**src/rtl/multicycle_control_pkg.sv**
```systemverilog
// Shared definitions for the multi-cycle sequencing controller: opcodes,
// datapath select encodings and the FSM state enumeration.
package multicycle_control_pkg;

   localparam logic [5:0] OP_RTYPE = 6'b000000;
   localparam logic [5:0] OP_J     = 6'b000010;
   localparam logic [5:0] OP_BEQ   = 6'b000100;
   localparam logic [5:0] OP_ADDI  = 6'b001000;
   localparam logic [5:0] OP_ANDI  = 6'b001100;
   localparam logic [5:0] OP_LW    = 6'b100011;
   localparam logic [5:0] OP_SW    = 6'b101011;
   localparam logic [5:0] OP_SHIFT = 6'b110000;

   localparam logic [1:0] ALU_OP_ADD   = 2'b00;
   localparam logic [1:0] ALU_OP_SUB   = 2'b01;
   localparam logic [1:0] ALU_OP_FUNCT = 2'b10;
   localparam logic [1:0] ALU_OP_AND   = 2'b11;

   localparam logic [1:0] ALU_SRC_B_REG      = 2'b00;
   localparam logic [1:0] ALU_SRC_B_FOUR     = 2'b01;
   localparam logic [1:0] ALU_SRC_B_IMM      = 2'b10;
   localparam logic [1:0] ALU_SRC_B_IMM_SHL2 = 2'b11;

   localparam logic [1:0] PC_SRC_ALU     = 2'b00;
   localparam logic [1:0] PC_SRC_ALU_OUT = 2'b01;
   localparam logic [1:0] PC_SRC_JUMP    = 2'b10;

   typedef enum logic [3:0] {
      S_RST      = 4'd0,
      S_FETCH    = 4'd1,
      S_DECODE   = 4'd2,
      S_MEM_ADDR = 4'd3,
      S_MEM_RD   = 4'd4,
      S_MEM_WB   = 4'd5,
      S_MEM_WR   = 4'd6,
      S_R_EX     = 4'd7,
      S_SH_EX    = 4'd8,
      S_IMM_EX   = 4'd9,
      S_R_WB     = 4'd10,
      S_IMM_WB   = 4'd11,
      S_BRANCH   = 4'd12,
      S_JUMP     = 4'd13,
      S_HALT     = 4'd14
   } state_t;

endpackage

```
**src/rtl/multicycle_control_if.sv**
```systemverilog
// Bundle between the sequencing controller and the datapath: opcode and
// memory handshake in, datapath control strobes and status out.
interface multicycle_control_if #(
   parameter int CNT_W = 32
);
   logic [5:0]       opcode;
   logic             mem_ready;
   logic             pc_write;
   logic             pc_write_cond;
   logic             iord;
   logic             mem_read;
   logic             mem_write;
   logic             ir_write;
   logic             reg_dst;
   logic             mem_to_reg;
   logic             reg_write;
   logic             alu_src_a;
   logic [1:0]       alu_src_b;
   logic [1:0]       alu_op;
   logic [1:0]       pc_source;
   logic             instr_done;
   logic             halted;
   logic [CNT_W-1:0] retired;
   logic [3:0]       state;

   modport master (
      input  opcode, mem_ready,
      output pc_write, pc_write_cond, iord, mem_read, mem_write, ir_write,
             reg_dst, mem_to_reg, reg_write, alu_src_a, alu_src_b, alu_op,
             pc_source, instr_done, halted, retired, state
   );

   modport slave (
      output opcode, mem_ready,
      input  pc_write, pc_write_cond, iord, mem_read, mem_write, ir_write,
             reg_dst, mem_to_reg, reg_write, alu_src_a, alu_src_b, alu_op,
             pc_source, instr_done, halted, retired, state
   );
endinterface

```
**src/rtl/mc_dispatch.sv**
```systemverilog
// DECODE dispatch ROM: maps the live opcode to the first state after DECODE.
module mc_dispatch
   import multicycle_control_pkg::*;
(
   input  logic [5:0] opcode,
   output state_t     next_state
);

   always_comb begin
      next_state = S_HALT;
      case (opcode)
         OP_RTYPE:        next_state = S_R_EX;
         OP_SHIFT:        next_state = S_SH_EX;
         OP_ADDI, OP_ANDI: next_state = S_IMM_EX;
         OP_LW, OP_SW:    next_state = S_MEM_ADDR;
         OP_BEQ:          next_state = S_BRANCH;
         OP_J:            next_state = S_JUMP;
         default:         next_state = S_HALT;
      endcase
   end

endmodule

```
**src/rtl/multicycle_control.sv**
```systemverilog
// Multi-cycle Moore sequencer: steps each instruction through fetch, decode,
// execute, memory and writeback over a shared memory port.
module multicycle_control
   import multicycle_control_pkg::*;
#(
   parameter int CNT_W = 32
) (
   input  logic               clk,
   input  logic               reset,
   multicycle_control_if.master bus
);

   state_t           state_reg;
   state_t           state_next;
   state_t           decode_next;
   logic [5:0]       opcode_q_reg;
   logic [CNT_W-1:0] retired_reg;
   logic             instr_done;

   mc_dispatch u_dispatch (
      .opcode     (bus.opcode),
      .next_state (decode_next)
   );

   always_ff @(posedge clk or negedge reset) begin
      if (!reset) begin
         state_reg    <= S_RST;
         opcode_q_reg <= '0;
         retired_reg  <= '0;
      end else begin
         state_reg <= state_next;
         if (state_reg == S_DECODE)
            opcode_q_reg <= bus.opcode;
         // Count on the edge that leaves the retiring state.
         if (instr_done)
            retired_reg <= retired_reg + CNT_W'(1);
      end
   end

   always_comb begin
      state_next        = state_reg;
      instr_done        = 1'b0;
      bus.pc_write      = 1'b0;
      bus.pc_write_cond = 1'b0;
      bus.iord          = 1'b0;
      bus.mem_read      = 1'b0;
      bus.mem_write     = 1'b0;
      bus.ir_write      = 1'b0;
      bus.reg_dst       = 1'b0;
      bus.mem_to_reg    = 1'b0;
      bus.reg_write     = 1'b0;
      bus.alu_src_a     = 1'b0;
      bus.alu_src_b     = ALU_SRC_B_REG;
      bus.alu_op        = ALU_OP_ADD;
      bus.pc_source     = PC_SRC_ALU;
      bus.halted        = 1'b0;
      case (state_reg)
         S_RST: state_next = S_FETCH;
         S_FETCH: begin
            bus.mem_read  = 1'b1;
            bus.alu_src_b = ALU_SRC_B_FOUR;
            bus.pc_write  = bus.mem_ready;
            bus.ir_write  = bus.mem_ready;
            if (bus.mem_ready)
               state_next = S_DECODE;
         end
         S_DECODE: begin
            bus.alu_src_b = ALU_SRC_B_IMM_SHL2;
            state_next    = decode_next;
         end
         S_MEM_ADDR: begin
            bus.alu_src_a = 1'b1;
            bus.alu_src_b = ALU_SRC_B_IMM;
            state_next    = (opcode_q_reg == OP_SW) ? S_MEM_WR : S_MEM_RD;
         end
         S_MEM_RD: begin
            bus.iord     = 1'b1;
            bus.mem_read = 1'b1;
            if (bus.mem_ready)
               state_next = S_MEM_WB;
         end
         S_MEM_WB: begin
            bus.mem_to_reg = 1'b1;
            bus.reg_write  = 1'b1;
            instr_done     = 1'b1;
            state_next     = S_FETCH;
         end
         S_MEM_WR: begin
            bus.iord      = 1'b1;
            bus.mem_write = 1'b1;
            instr_done    = bus.mem_ready;
            if (bus.mem_ready)
               state_next = S_FETCH;
         end
         S_R_EX: begin
            bus.alu_src_a = 1'b1;
            bus.alu_op    = ALU_OP_FUNCT;
            state_next    = S_R_WB;
         end
         S_SH_EX: begin
            bus.alu_src_a = 1'b1;
            bus.alu_src_b = ALU_SRC_B_IMM;
            bus.alu_op    = ALU_OP_FUNCT;
            state_next    = S_R_WB;
         end
         S_IMM_EX: begin
            bus.alu_src_a = 1'b1;
            bus.alu_src_b = ALU_SRC_B_IMM;
            bus.alu_op    = (opcode_q_reg == OP_ANDI) ? ALU_OP_AND : ALU_OP_ADD;
            state_next    = S_IMM_WB;
         end
         S_R_WB: begin
            bus.reg_dst   = 1'b1;
            bus.reg_write = 1'b1;
            instr_done    = 1'b1;
            state_next    = S_FETCH;
         end
         S_IMM_WB: begin
            bus.reg_write = 1'b1;
            instr_done    = 1'b1;
            state_next    = S_FETCH;
         end
         S_BRANCH: begin
            bus.alu_src_a     = 1'b1;
            bus.alu_op        = ALU_OP_SUB;
            bus.pc_write_cond = 1'b1;
            bus.pc_source     = PC_SRC_ALU_OUT;
            instr_done        = 1'b1;
            state_next        = S_FETCH;
         end
         S_JUMP: begin
            bus.pc_write  = 1'b1;
            bus.pc_source = PC_SRC_JUMP;
            instr_done    = 1'b1;
            state_next    = S_FETCH;
         end
         S_HALT: bus.halted = 1'b1;
         default: state_next = S_FETCH;
      endcase
   end

   assign bus.instr_done = instr_done;
   assign bus.retired    = retired_reg;
   assign bus.state      = state_reg;

endmodule

```
**src/flat_wrapper.sv**
```systemverilog
// flat-port wrapper written by rule: the top's interface ports become plain ports
module multicycle_control_flat import multicycle_control_pkg::*;
#(
   parameter int CNT_W = 32
)
  (clk, reset, bus_opcode, bus_mem_ready, bus_pc_write, bus_pc_write_cond, bus_iord, bus_mem_read, bus_mem_write, bus_ir_write, bus_reg_dst, bus_mem_to_reg, bus_reg_write, bus_alu_src_a, bus_alu_src_b, bus_alu_op, bus_pc_source, bus_instr_done, bus_halted, bus_retired, bus_state);
  multicycle_control_if #(.CNT_W(CNT_W)) bus_i ();
  input  logic clk;
  input  logic reset;
  input wire logic [$bits(bus_i.opcode)-1:0] bus_opcode;
  input wire logic [$bits(bus_i.mem_ready)-1:0] bus_mem_ready;
  output wire logic [$bits(bus_i.pc_write)-1:0] bus_pc_write;
  output wire logic [$bits(bus_i.pc_write_cond)-1:0] bus_pc_write_cond;
  output wire logic [$bits(bus_i.iord)-1:0] bus_iord;
  output wire logic [$bits(bus_i.mem_read)-1:0] bus_mem_read;
  output wire logic [$bits(bus_i.mem_write)-1:0] bus_mem_write;
  output wire logic [$bits(bus_i.ir_write)-1:0] bus_ir_write;
  output wire logic [$bits(bus_i.reg_dst)-1:0] bus_reg_dst;
  output wire logic [$bits(bus_i.mem_to_reg)-1:0] bus_mem_to_reg;
  output wire logic [$bits(bus_i.reg_write)-1:0] bus_reg_write;
  output wire logic [$bits(bus_i.alu_src_a)-1:0] bus_alu_src_a;
  output wire logic [$bits(bus_i.alu_src_b)-1:0] bus_alu_src_b;
  output wire logic [$bits(bus_i.alu_op)-1:0] bus_alu_op;
  output wire logic [$bits(bus_i.pc_source)-1:0] bus_pc_source;
  output wire logic [$bits(bus_i.instr_done)-1:0] bus_instr_done;
  output wire logic [$bits(bus_i.halted)-1:0] bus_halted;
  output wire logic [$bits(bus_i.retired)-1:0] bus_retired;
  output wire logic [$bits(bus_i.state)-1:0] bus_state;
  assign bus_i.opcode = bus_opcode;
  assign bus_i.mem_ready = bus_mem_ready;
  assign bus_pc_write = bus_i.pc_write;
  assign bus_pc_write_cond = bus_i.pc_write_cond;
  assign bus_iord = bus_i.iord;
  assign bus_mem_read = bus_i.mem_read;
  assign bus_mem_write = bus_i.mem_write;
  assign bus_ir_write = bus_i.ir_write;
  assign bus_reg_dst = bus_i.reg_dst;
  assign bus_mem_to_reg = bus_i.mem_to_reg;
  assign bus_reg_write = bus_i.reg_write;
  assign bus_alu_src_a = bus_i.alu_src_a;
  assign bus_alu_src_b = bus_i.alu_src_b;
  assign bus_alu_op = bus_i.alu_op;
  assign bus_pc_source = bus_i.pc_source;
  assign bus_instr_done = bus_i.instr_done;
  assign bus_halted = bus_i.halted;
  assign bus_retired = bus_i.retired;
  assign bus_state = bus_i.state;
  multicycle_control #(.CNT_W(CNT_W)) u_core (.clk(clk), .reset(reset), .bus(bus_i));
endmodule
```
**config.mk**
```make
export PLATFORM = asap7
export DESIGN_NAME = multicycle_control_flat
export DESIGN_NICKNAME = d
export VERILOG_FILES = /design/src/rtl/multicycle_control_pkg.sv /design/src/rtl/multicycle_control_if.sv /design/src/rtl/mc_dispatch.sv /design/src/rtl/multicycle_control.sv /design/src/flat_wrapper.sv
export SDC_FILE = /design/constraint.sdc
export NUM_CORES = 1
export LEC_CHECK = 0
export BUFFER_PORTS_ARGS = -buffer_cell BUFx2_ASAP7_75t_R
export CORE_ASPECT_RATIO = 1.5
export CORE_MARGIN = 2
export CORE_UTILIZATION = 60
export CORNER = BC
export DETAILED_ROUTE_END_ITERATION = 8
export GPL_TIMING_DRIVEN = 0
export PLACE_DENSITY = 0.92
export SLEW_MARGIN = 20
export SYNTH_ARGS = -nofsm -noshare
export SYNTH_HDL_FRONTEND = slang
export SYNTH_SLANG_ARGS = --single-unit
```
**constraint.sdc**
```tcl
# times in ps, capacitances in fF
create_clock -name clk -period 535 [get_ports clk]
set_input_delay 0 -clock clk [delete_from_list [all_inputs] [get_ports clk]]
set_output_delay 0 -clock clk [all_outputs]
set_load 2 [all_outputs]
```
* Word-level counts from Yosys, hierarchy flattened
Index checks and enable logic that the tools add are counted.
** Word-level totals
- Input port bits :: 9
- Bits in registers :: 42
** Operators by class
- Equality and inequality tests :: 26
- Bitwise operators :: 1
- Add/subtract/negate cells :: 1
- Reduce and logical (&&, ||, !) cells :: 11
- Multiplexer cells :: 22
** Operators by type and width (count)
- 32-bit by 1-bit adder with 32-bit output (second input constant) :: 1
- 4-bit one-hot mux with 8 select lines :: 1
- 4-bit equality test (second input constant) :: 7
- 6-bit equality test (second input constant) :: 4
- 4-bit one-hot mux with 6 select lines :: 1
- 6-bit by 4-bit equality test with 1-bit output (second input constant) :: 3
- 4-bit by 3-bit equality test with 1-bit output (second input constant) :: 4
- 4-bit two-way mux :: 3
- 2-bit one-hot mux with 3 select lines :: 2
- 1-bit two-way mux :: 10
- 2-bit OR reduction :: 5
- 5-bit OR reduction :: 2
- 4-bit by 2-bit equality test with 1-bit output (second input constant) :: 2
- 6-bit by 2-bit equality test with 1-bit output (second input constant) :: 1
- 6-bit by 3-bit equality test with 1-bit output (second input constant) :: 1
- 6-bit logical NOT :: 1
- 2-bit inequality test (second input constant) :: 3
- 3-bit OR reduction :: 2
- 4-bit by 1-bit equality test with 1-bit output (second input constant) :: 1
- 2-bit two-way mux :: 2
- 1-bit one-hot mux with 2 select lines :: 2
- 2-bit one-hot mux with 2 select lines :: 1
- 4-bit AND reduction :: 1
- 1-bit inverter :: 1

* Longest topological paths before layout
Gate-level depths: netlist of the first run.
- Word-level depth :: 4
- Gate-level depth with buffers :: 8
- Gate-level depth less buffers :: 7

* Hierarchy
From an unflattened synthesis of the first run, not the netlist that was laid out.
** Unflattened totals
- Cells, all modules :: 281
- Area total of the unflattened synthesis :: 38.914 um2
** Modules (own cells, without submodules)
- multicycle_control :: times used 1, area each 37.135 um2, sequential area each 15.921 um2, cells each 262
- mc_dispatch :: times used 1, area each 1.779 um2, sequential area each 0.000 um2, cells each 19

* Least setup slack after synthesis of the first run
No wires, ideal clock.
- Kind :: register to register
- From :: register u_core.state_reg[0], in the netlist u_core.bus.state[0]
- To :: register u_core.retired_reg[28], in the netlist u_core.bus.retired[28]
- Arrival :: 202.6 ps
- Setup slack :: 317.1 ps
- Cell stages (with the launch flop) :: 9
- Library setup time :: 15.3 ps
- Path buffers :: 2
- Path through :: DFFASRHQNx1 > INVx4 > OR4x1 > AO21x1 > AO21x1 > BUFx6f > BUFx6f > OR5x1 > XNOR2x1
** Between the ends
- Longest elaborated chain between the ends :: 3
- Elaborated cells between the ends (all ways) :: 8
- Classes of those cells :: eq/ne: 6; mux: 1; reduce/logical: 1
** RTL lines
- start: declaration :: line multicycle_control.sv:13 : state_t state_reg;
- start signal: assignment :: line multicycle_control.sv:31 : state_reg <= state_next;
- 4-bit by 3-bit equality test with 1-bit output or 4-bit equality test (tied branches) :: line multicycle_control.sv:57 : case (state_reg)
- 5-bit OR reduction (no line)
- 1-bit one-hot mux with 2 select lines (*) :: line multicycle_control.sv:57
- end signal: assignment :: line multicycle_control.sv:36 : retired_reg <= retired_reg + CNT_W'(1);
- end: declaration :: line multicycle_control.sv:17 : logic [CNT_W-1:0] retired_reg;
Mark *: on every way between the ends. The rest lies on a longest branch, timed or not.
A chain may end at the register's enable or synchronous reset.

* Final worst setup path of the first run
- From :: register u_core.state_reg[1], in the netlist u_core.bus.state[1]
- To :: output bus_alu_src_b[0]
** Between the ends
- Longest elaborated chain between the ends :: 3
- Elaborated cells between the ends (all ways) :: 7
- Classes of those cells :: eq/ne: 5; mux: 1; reduce/logical: 1
** RTL lines
- 4-bit by 2-bit equality test with 1-bit output or 4-bit equality test (tied branches) :: line multicycle_control.sv:57
- 3-bit OR reduction (no line)
- 2-bit one-hot mux with 3 select lines (*) :: line multicycle_control.sv:57
- end: declaration :: line flat_wrapper.sv:22 : output wire logic [$bits(bus_i.alu_src_b)-1:0] bus_alu_src_b;
Marked as above.

==> impl_metrics.ini, run 1 <==
[timing]
fmax_mhz = 3970
period_share_pct = 47.1
worstMarginPinSlew_ps = 139
hold_viol = 0
clock_skew_ps = 3.65
finalCriticalPeriod_ps = 252
setup_tns_ps = 0
maxSlewHeadroom_pct = 56.6
finalMaxSlewViolations = 0
grt_setup_unrepaired = no
setup_viol = 0

[clocking]
cts_buffers = 5
cts_hold_buf = 13
clock_latency_ps = 39
htreeDepth = 2
clkTransAtPathRegs_ps = 27
clock_sinks = 42
cts_setup_buffers = 0
cts_tree = done
cts-root-buf = BUFx2
cts_resized = 0
clk_path_buf_depth = 2

[synthesis]
synthesis.area_um2 = 37.1
async_reset_ff_share_pct = 100
yosysTopAreaCell = DFFASRHQNx1
yosys_register_bits = 42
synth.distinct_cells = 30
yosysWarnings = 1
syn_avg_cell_area_um2 = 0.138
synthFlopType = DFFASRHQNx1
synth_area_leaders = DFFASRHQNx1, XNOR2x1, INVx1, OR4x1, AO21x1
yosysMostFrequentCell = INVx1
synthTopCellsByCount = INVx1, DFFASRHQNx1, AO21x1, OR4x1
ys_seq_area_share_pct = 42.9
yosysTopAreaCellShare_pct = 42.9
synthCells = 269

[place]
port_buffers = 61
place_inst = 441
place_hpwl_um = 644
place.gp.congestion = 0.591

[setup_path]
cp-startpoint = u_core.bus.state[1]
critPathArrivalTime_ps = 252
cpMostUsedCell = BUFx2
r2r_start = u_core.bus.retired[16]
crit_chain = BUFx2 -> INVx1 -> AND2x2 -> AND3x1 -> BUFx2 -> OR2x2 -> BUFx2
cp-end-kind = output pin
cp-start-kind = flop
crit_type = reg2out
slowest_delay_ps = 55
crit_fanout = 10
crit_required_ps = 535
crit_slowest_cell = DFFASRHQNx1

[global_routing]
track_usage_pct = 7.02
globalRouteOverflowTotal = 0
grt_first_pass_wirelength_mm = 1.32
grt_pass1_vias = 2755
grt_max_degree = 43

[power_and_ir_drop]
p_leak_nw = 27.3
seq_power_share_pct = 33.3
pwr-share-comb_pct = 56.3
switching_share_pct = 41.2
power_switching_mw = 0.223
p_clk_share_pct = 10.4
ir_drop_uv = 2890
p_per_area_nw_per_um2 = 11500
internal_power_mw = 0.318

[cells_and_area]
drive_gt1_share_pct = 36.9
areaGrowthSynthToFinish_pct = 26.7
largest_reg_flops = 32
diodes = 0
nets = 401
final_cells = 463
final_util_pct = 78.7

[drt]
highest_layer = M5
post-route-drc-count = 0
initialDrtViolationCount = 40
wire_per_inst_um = 1.76
wl_m4_um = 85
postRouteAntennaNets = 0
wl_m2_um = 243
viasPerCell = 6.32
wl_um = 815
firstDrtPassIters = 4
via_count = 2926
wl_m3_um = 458

[die]
coreArea_um2 = 59.7
io_pins = 63
start_util_pct = 62.1
fp.dieH_um = 13.6
row_count = 35
die_w_um = 10.4
dieArea_um2 = 142

[outcome]
status = complete, no violations

[run]
maxCapViolCount = 0

[worst_hold_path]
hp-class = in2reg
hold_start = bus_opcode[2]
final cells by class:
cell class | instances | area (µm²)
plain buffers | 13 | 1.17
clock inverters | 1 | 0.0729
well taps | 70 | 2.04
inverters | 48 | 2.14
tie cells | 42 | 1.84
clock buffers | 7 | 0.510
repair buffers | 75 | 5.47
fillers | 295 | 12.7
multi-input cells | 165 | 17.8
flip-flops and latches | 42 | 15.9
power groups by stage:
stage	logic [mW]	registers [mW]	clock network (mW)
2_1_floorplan	0.230	0.179	0
3_3_place_gp	0.296	0.182	0
3_5_place_dp	0.300	0.183	0
4_1_cts	0.305	0.180	0.0565
5_1_grt	0.320	0.182	0.0604
6_report	0.305	0.180	0.0565
cells by family (layout without fill, tap and decap cells):
family | Yosys count | in the layout | synth area share [%]
buffers and inverters | 61 | 144 | 8.93
other | 1 | 42 | 0.118
DFF | 42 | 42 | 42.9
xor gates and xnor gates | 27 | 27 | 12.3
AOI/OAI and AO/OA | 42 | 42 | 11.5
and+or+nand+nor | 96 | 96 | 24.3
cell usage in the layout (no fill, tap or decap), types with 3 or more instances in the layout:
cell / instances
AND3x1: 11
DFFASRHQNx1: 42
NOR2x1: 9
OR2x2: 7
OA21x2: 6
BUFx2: 90
INVx1: 47
XNOR2x2: 11
OAI21x1: 3
AO21x1: 21
OR5x1: 8
OR3x1: 18
AND2x2: 18
OA211x2: 4
AOI21x1: 4
OR4x1: 19
XNOR2x1: 15
TIEHIx1: 42
stage by stage:
| step | setup slack, ps | hold WS (ps) | cell area [µm²] | power [mW] |
|---|---|---|---|---|
| after floorplan | 317 | -16.9 | 38.9 | 0.409 |
| final | 283 | 2.38 | 47.0 | 0.541 |
| after CTS | 285 | 0.0784 | 46.9 | 0.541 |
| after global placement | 308 | 21.3 | 45.4 | 0.478 |
| after global routing | 275 | 0.454 | 47.0 | 0.562 |
| after detailed placement | 307 | 21.7 | 45.4 | 0.484 |
critical path: cells and delay by family (launching register included):
kind,cells,cell delay (ps)
buffers and inverters,4,90
and+or+nand+nor,3,65
DFF,1,55
metal layers:
metal  vias up  GRT usage [%]
M1        1076              -
M4          40           2.95
M5           0           1.55
M3         198           16.6
M7           -              0
M2        1612           12.6
M6           0              0
final timing paths:
| check | to | slack [ps] | cells past startpoint |
|---|---|---|---|
| max | bus_alu_src_b[0] | 283 | 7 |
| min | u_core.opcode_q_reg[2] | 2 | 4 |
| max reg2reg | u_core.bus.retired[30] | 301 | 6 |
| min reg2reg | u_core.bus.retired[31] | 42 | 2 |
| max in group asynchronous | u_core.bus.retired[4] | 500 | 3 |
| min in group asynchronous | u_core.bus.retired[27] | 3 | 3 |
(Power assumes the default switching activity.)
==> run 2, diff against run 1 <==
--- a/config.mk
+++ b/config.mk
@@ -8,11 +8,11 @@
 export BUFFER_PORTS_ARGS = -buffer_cell BUFx2_ASAP7_75t_R
 export CORE_ASPECT_RATIO = 1.5
 export CORE_MARGIN = 2
-export CORE_UTILIZATION = 60
+export CORE_UTILIZATION = 55
 export CORNER = BC
 export DETAILED_ROUTE_END_ITERATION = 8
 export GPL_TIMING_DRIVEN = 0
-export PLACE_DENSITY = 0.92
+export PLACE_DENSITY = 0.86
 export SLEW_MARGIN = 20
 export SYNTH_ARGS = -nofsm -noshare
 export SYNTH_HDL_FRONTEND = slang
==> constraint.sdc (replaced) <==
# times in ps, capacitances in fF
create_clock -name clk -period 257 [get_ports clk]
set_input_delay 0 -clock clk [delete_from_list [all_inputs] [get_ports clk]]
set_output_delay 0 -clock clk [all_outputs]
set_load 2 [all_outputs]
==> run 2 against run 1 <==
Net effect: worst setup slack got worse by 270 ps; count of clock-buffer cells in the layout increased by 1; global-route usage decreased by 0.37 points; die area increased by 6.0%; design area increased by 0.99%; first-iteration DRC count increased by 98%.
==> impl_metrics.ini, run 2 (synthesis results as in run 1) <==
[setup_path]
crit_fanout = 10
crit_chain = BUFx2 -> INVx1 -> AND2x2 -> AND3x1 -> BUFx2 -> OR2x2 -> BUFx2
crit_slowest_cell = DFFASRHQNx1
crit_type = reg2out
cp-start-kind = flop
cpMostUsedCell = BUFx2
crit_required_ps = 257
critPathArrivalTime_ps = 248
critPathBufInv = 4
cp-end-kind = output pin
cpLargestDelayFamily = buffers and inverters
slowest_delay_ps = 54

[drt]
postRouteAntennaNets = 0
wire_per_inst_um = 1.71
viasPerCell = 6.10
via_count = 2849
initialDrtViolationCount = 79
firstDrtPassIters = 4
post-route-drc-count = 0
wl_um = 798

[global_routing]
grt_first_pass_wirelength_mm = 1.31
globalRouteOverflowTotal = 0
track_usage_pct = 6.65
grt_pass1_vias = 2776
grt_max_degree = 36

[timing]
whs_ps = 2.55
hold_viol = 0
finalMaxSlewViolations = 0
setup_tns_ps = 0
finalCriticalPeriod_ps = 248
clock_skew_ps = 4.63
grt_setup_unrepaired = no
fmax_mhz = 4030
setup_viol = 0
setup_ws_ps = 8.80
maxSlewHeadroom_pct = 61.8
period_share_pct = 96.6
worstMarginPinSlew_ps = 122

[clocking]
cts_resized = 0
clkTransAtPathRegs_ps = 26
cts_tree = done
htreeDepth = 2
clock_sinks = 42
cts_buffers = 5
cts-root-buf = BUFx2
clock_latency_ps = 40
clk_path_buf_depth = 2

[die]
coreArea_um2 = 64.6
start_util_pct = 57.4
row_count = 36
die_w_um = 10.7
dieArea_um2 = 150
io_pins = 63
fp.dieH_um = 14.1

[power_and_ir_drop]
p_leak_nw = 27.7
p_per_area_nw_per_um2 = 24400
ir_drop_uv = 7030

[cells_and_area]
largest_reg_flops = 32
nets = 403
areaGrowthSynthToFinish_pct = 27.9
diodes = 0
final_cell_mix = BUFx2, INVx1, DFFASRHQNx1, TIEHIx1, AO21x1
final_common_cell = BUFx2
drive_gt1_share_pct = 37.2

[worst_hold_path]
hp-class = in2async

[outcome]
status = complete, no violations

[place]
pre_cts_ws_ps = 28.3
port_buffers = 61
place_hpwl_um = 631
place.gp.congestion = 0.577

[run]
maxCapViolCount = 0
==> run 2: cell types whose count changed in the layout (fill, tap and decap cells not counted), sizes merged <==
| cell | change |
|---|---|
| BUF | +3 |
| INV | -1 |
==> run 2: cell type report <==
| type | instances | area [µm²] |
|---|---|---|
| sequential | 42 | 15.9 |
| clock buffer | 8 | 0.846 |
| buffer | 13 | 1.17 |
| multi-input combinational | 165 | 17.8 |
| tap | 72 | 2.10 |
| inverter | 48 | 2.14 |
| tie | 42 | 1.84 |
| timing repair buffer | 77 | 5.61 |
| fill | 360 | 17.1 |
==> run 2: power by group <==
| group | leakage (nW) | internal (mW) | switching [mW] |
|---|---|---|---|
| Combinational | 21.9 | 0.312 | 0.321 |
| Clock | 0.641 | 0.0750 | 0.0770 |
| Sequential | 5.17 | 0.314 | 0.0592 |
==> run 2: repair_timing <==
item                      CTS  global route
setup buffers               0             0
hold endpoints to repair   52             0
hold buffers               16             0
==> run 2: stage by stage <==
step / util [%] / instance area (µm²) / power [mW] / instances
final: 73.5 / 47.4 / 1.16 / 467
after detailed placement: 70.3 / 45.4 / 1.01 / 443
after CTS: 73.5 / 47.4 / 1.16 / 467
after global placement: 70.3 / 45.4 / 0.996 / 443
after floorplan: - / 38.9 / 0.851 / 310
after global routing: 73.5 / 47.4 / 1.20 / 467
==> run 2: per-layer routing <==
metal / routed length [µm] / track usage, % / vias up
M1: - / - / 1081
M2: 230 / 11.3 / 1546
M3: 476 / 16.6 / 183
M4: 68 / 2.07 / 39
M5: 22 / 1.75 / 0
M6: 0 / 0 / 0
M7: 0 / 0 / -
==> run 2: worst reg2reg max path, stage delays in order (launching register included) <==
cell	delay, ps
DFFASRHQNx1	56
OR4x1	35
OR2x2	21
OR4x2	38
OR2x2	24
OR5x1	38
XNOR2x1	11
==> run 2: final timing paths <==
path                                              from                      to  slack [ps]  depth (start not counted)
worst min-delay path                             reset   u_core.bus.retired[5]           3                          5
worst max-delay path               u_core.bus.state[1]        bus_alu_src_b[0]           9                          7
worst max register to register  u_core.bus.retired[16]  u_core.bus.retired[28]          22                          6
worst min register to register  u_core.bus.retired[31]  u_core.bus.retired[31]          43                          2
max in group asynchronous                        reset   u_core.bus.retired[6]         205                          5
min in group clk                         bus_opcode[0]  u_core.opcode_q_reg[0]           3                          4
==> run 3, diff against run 2 <==
--- a/config.mk
+++ b/config.mk
@@ -8,11 +8,11 @@
 export BUFFER_PORTS_ARGS = -buffer_cell BUFx2_ASAP7_75t_R
 export CORE_ASPECT_RATIO = 1.5
 export CORE_MARGIN = 2
-export CORE_UTILIZATION = 55
+export CORE_UTILIZATION = 50
 export CORNER = BC
 export DETAILED_ROUTE_END_ITERATION = 8
 export GPL_TIMING_DRIVEN = 0
-export PLACE_DENSITY = 0.86
+export PLACE_DENSITY = 0.83
 export SLEW_MARGIN = 20
 export SYNTH_ARGS = -nofsm -noshare
 export SYNTH_HDL_FRONTEND = slang
==> constraint.sdc (replaced) <==
# times in ps, capacitances in fF
create_clock -name clk -period 200 [get_ports clk]
set_input_delay 0 -clock clk [delete_from_list [all_inputs] [get_ports clk]]
set_output_delay 0 -clock clk [all_outputs]
set_load 2 [all_outputs]
==> run 3 against run 2 <==
Net effect: the flow now finishes with violations (setup timing); first-iteration DRC count is 2.5% higher; count of clock-buffer cells in the layout unchanged; register-to-register slack worse by 41 ps; global-route usage about the same; sequential share of layout area fell by 2.3 points; final cell count up 6.4%; flip-flop and latch count stayed put; largest power group unchanged; highest routed layer unchanged.
==> impl_metrics.ini, run 3 (synthesis results as in run 1) <==
[die]
row_count = 38
fp.dieH_um = 14.5
die_w_um = 11.0
io_pins = 63
start_util_pct = 51.9
coreArea_um2 = 71.5
dieArea_um2 = 160

[place]
place.gp.congestion = 0.575
place_area_um2 = 45.6
port_buffers = 61
place_inst = 447
place_hpwl_um = 640

[worst_hold_path]
hold_start = bus_opcode[4]
hp-class = in2reg

[drt]
initialDrtViolationCount = 81
wl_um = 868
via_count = 3004
viasPerCell = 6.04
postRouteAntennaNets = 0
wire_per_inst_um = 1.75
firstDrtPassIters = 4
post-route-drc-count = 0

[clocking]
cts-root-buf = BUFx2
clock_latency_ps = 40
clk_path_buf_depth = 2
clock_sinks = 42
cts_tree = done
htreeDepth = 2
cts_buffers = 5
clkTransAtPathRegs_ps = 27

[setup_path]
crit_slowest_cell = DFFASRHQNx1
crit_type = reg2reg
critPathArrivalTime_ps = 246
cp-end-kind = flop
r2r_start = u_core.bus.state[1]
crit_chain = BUFx3 -> OR4x1 -> AO21x1 -> AO21x1 -> BUFx6f -> BUFx6f -> OR5x1 -> XNOR2x1
crit_fanout = 8
cp-start-kind = flop
cp-startpoint = u_core.bus.state[1]
crit_required_ps = 227
slowest_delay_ps = 47

[timing]
clock_skew_ps = 3.79
fmax_mhz = 4560
finalMaxSlewViolations = 0
hold_viol = 0
finalCriticalPeriod_ps = 219
maxSlewHeadroom_pct = 57.5
period_share_pct = 110
worstMarginPinSlew_ps = 136
grt_setup_unrepaired = yes
setup_ws_ps = -19.4
setup_viol = 30

[cells_and_area]
final_cells = 497
drive_gt1_share_pct = 42.0
final_cell_area_um2 = 50.9
nets = 429
largest_reg_flops = 32
areaGrowthSynthToFinish_pct = 37.3
final_common_cell = BUFx2
diodes = 0
final_cell_mix = BUFx2, INVx1, DFFASRHQNx1, TIEHIx1, BUFx3

[outcome]
violations = setup timing
status = finished, violations left

[global_routing]
grt_max_degree = 43
grt_first_pass_wirelength_mm = 1.40
grt_pass1_vias = 2831
globalRouteOverflowTotal = 0
track_usage_pct = 6.61

[power_and_ir_drop]
p_leak_nw = 31.8
power.total_mw = 1.67
ir_drop_uv = 7870
p_per_area_nw_per_um2 = 32800

[run]
maxCapViolCount = 0
run 3: repair_timing:
action / CTS / global route
gates resized for setup: 10 / 14
endpoints found under the setup margin: 40 / 37
cloned: 1 / 0
pin swaps: 10 / 7
hold buffers: 16 / 1
setup buffers: 13 / 11
endpoints found under the hold margin: 52 / 1
run 3: path summary, 6_finish.rpt:
kind                                          end  slack, ps  cells past startpoint
max reg2reg                u_core.bus.retired[26]        -19                      8
min in group asynchronous  u_core.bus.retired[12]          3                      3
max in group asynchronous  u_core.opcode_q_reg[4]        167                      3
min                        u_core.opcode_q_reg[4]          3                      4
min reg2reg                u_core.bus.retired[31]         42                      2
max                        u_core.bus.retired[26]        -19                      8
run 3: worst max-delay path, delay by kind of cell (launching register included):
family | cells | cell delay (ps)
compound gates | 2 | 37
xor+xnor | 1 | 10
buf+inv | 3 | 49
flops | 1 | 47
simple gates | 2 | 62
run 3: through the flow:
| step | setup TNS, ps | worst slack, ps | util [%] | hold WS (ps) |
|---|---|---|---|---|
| after floorplan | -314 | -17.9 | - | -16.9 |
| after global placement | -605 | -28.0 | 63.8 | 21.1 |
| after detailed placement | -638 | -28.9 | 63.8 | 21.4 |
| after CTS | -398 | -22.1 | 68.9 | 0.154 |
| after global routing | -455 | -23.3 | 71.2 | 0.274 |
| final | -325 | -19.4 | 71.2 | 2.62 |
run 3: final cells by class:
class	count	area (µm²)
well taps	76	2.22
inverters	48	2.19
repair buffers	103	8.15
fillers	383	20.6
clock buffers	8	0.846
tie cells	42	1.84
plain buffers	13	1.59
flip-flops and latches	42	15.9
multi-input cells	165	18.2
run 3: per-layer routing:
metal  vias to the layer above  wire length (µm)  track usage [%]
M6                           0                 0                0
M3                         196               490             15.6
M4                          39                89             2.83
M1                        1135                 -                -
M2                        1634               261             11.6
M7                           -                 0                0
M5                           0                27             1.72
run 3: power by group:
part	internal [mW]	leakage [nW]	switching, mW
clock network	0.0964	0.641	0.103
registers	0.404	5.17	0.0615
logic	0.535	26.0	0.471
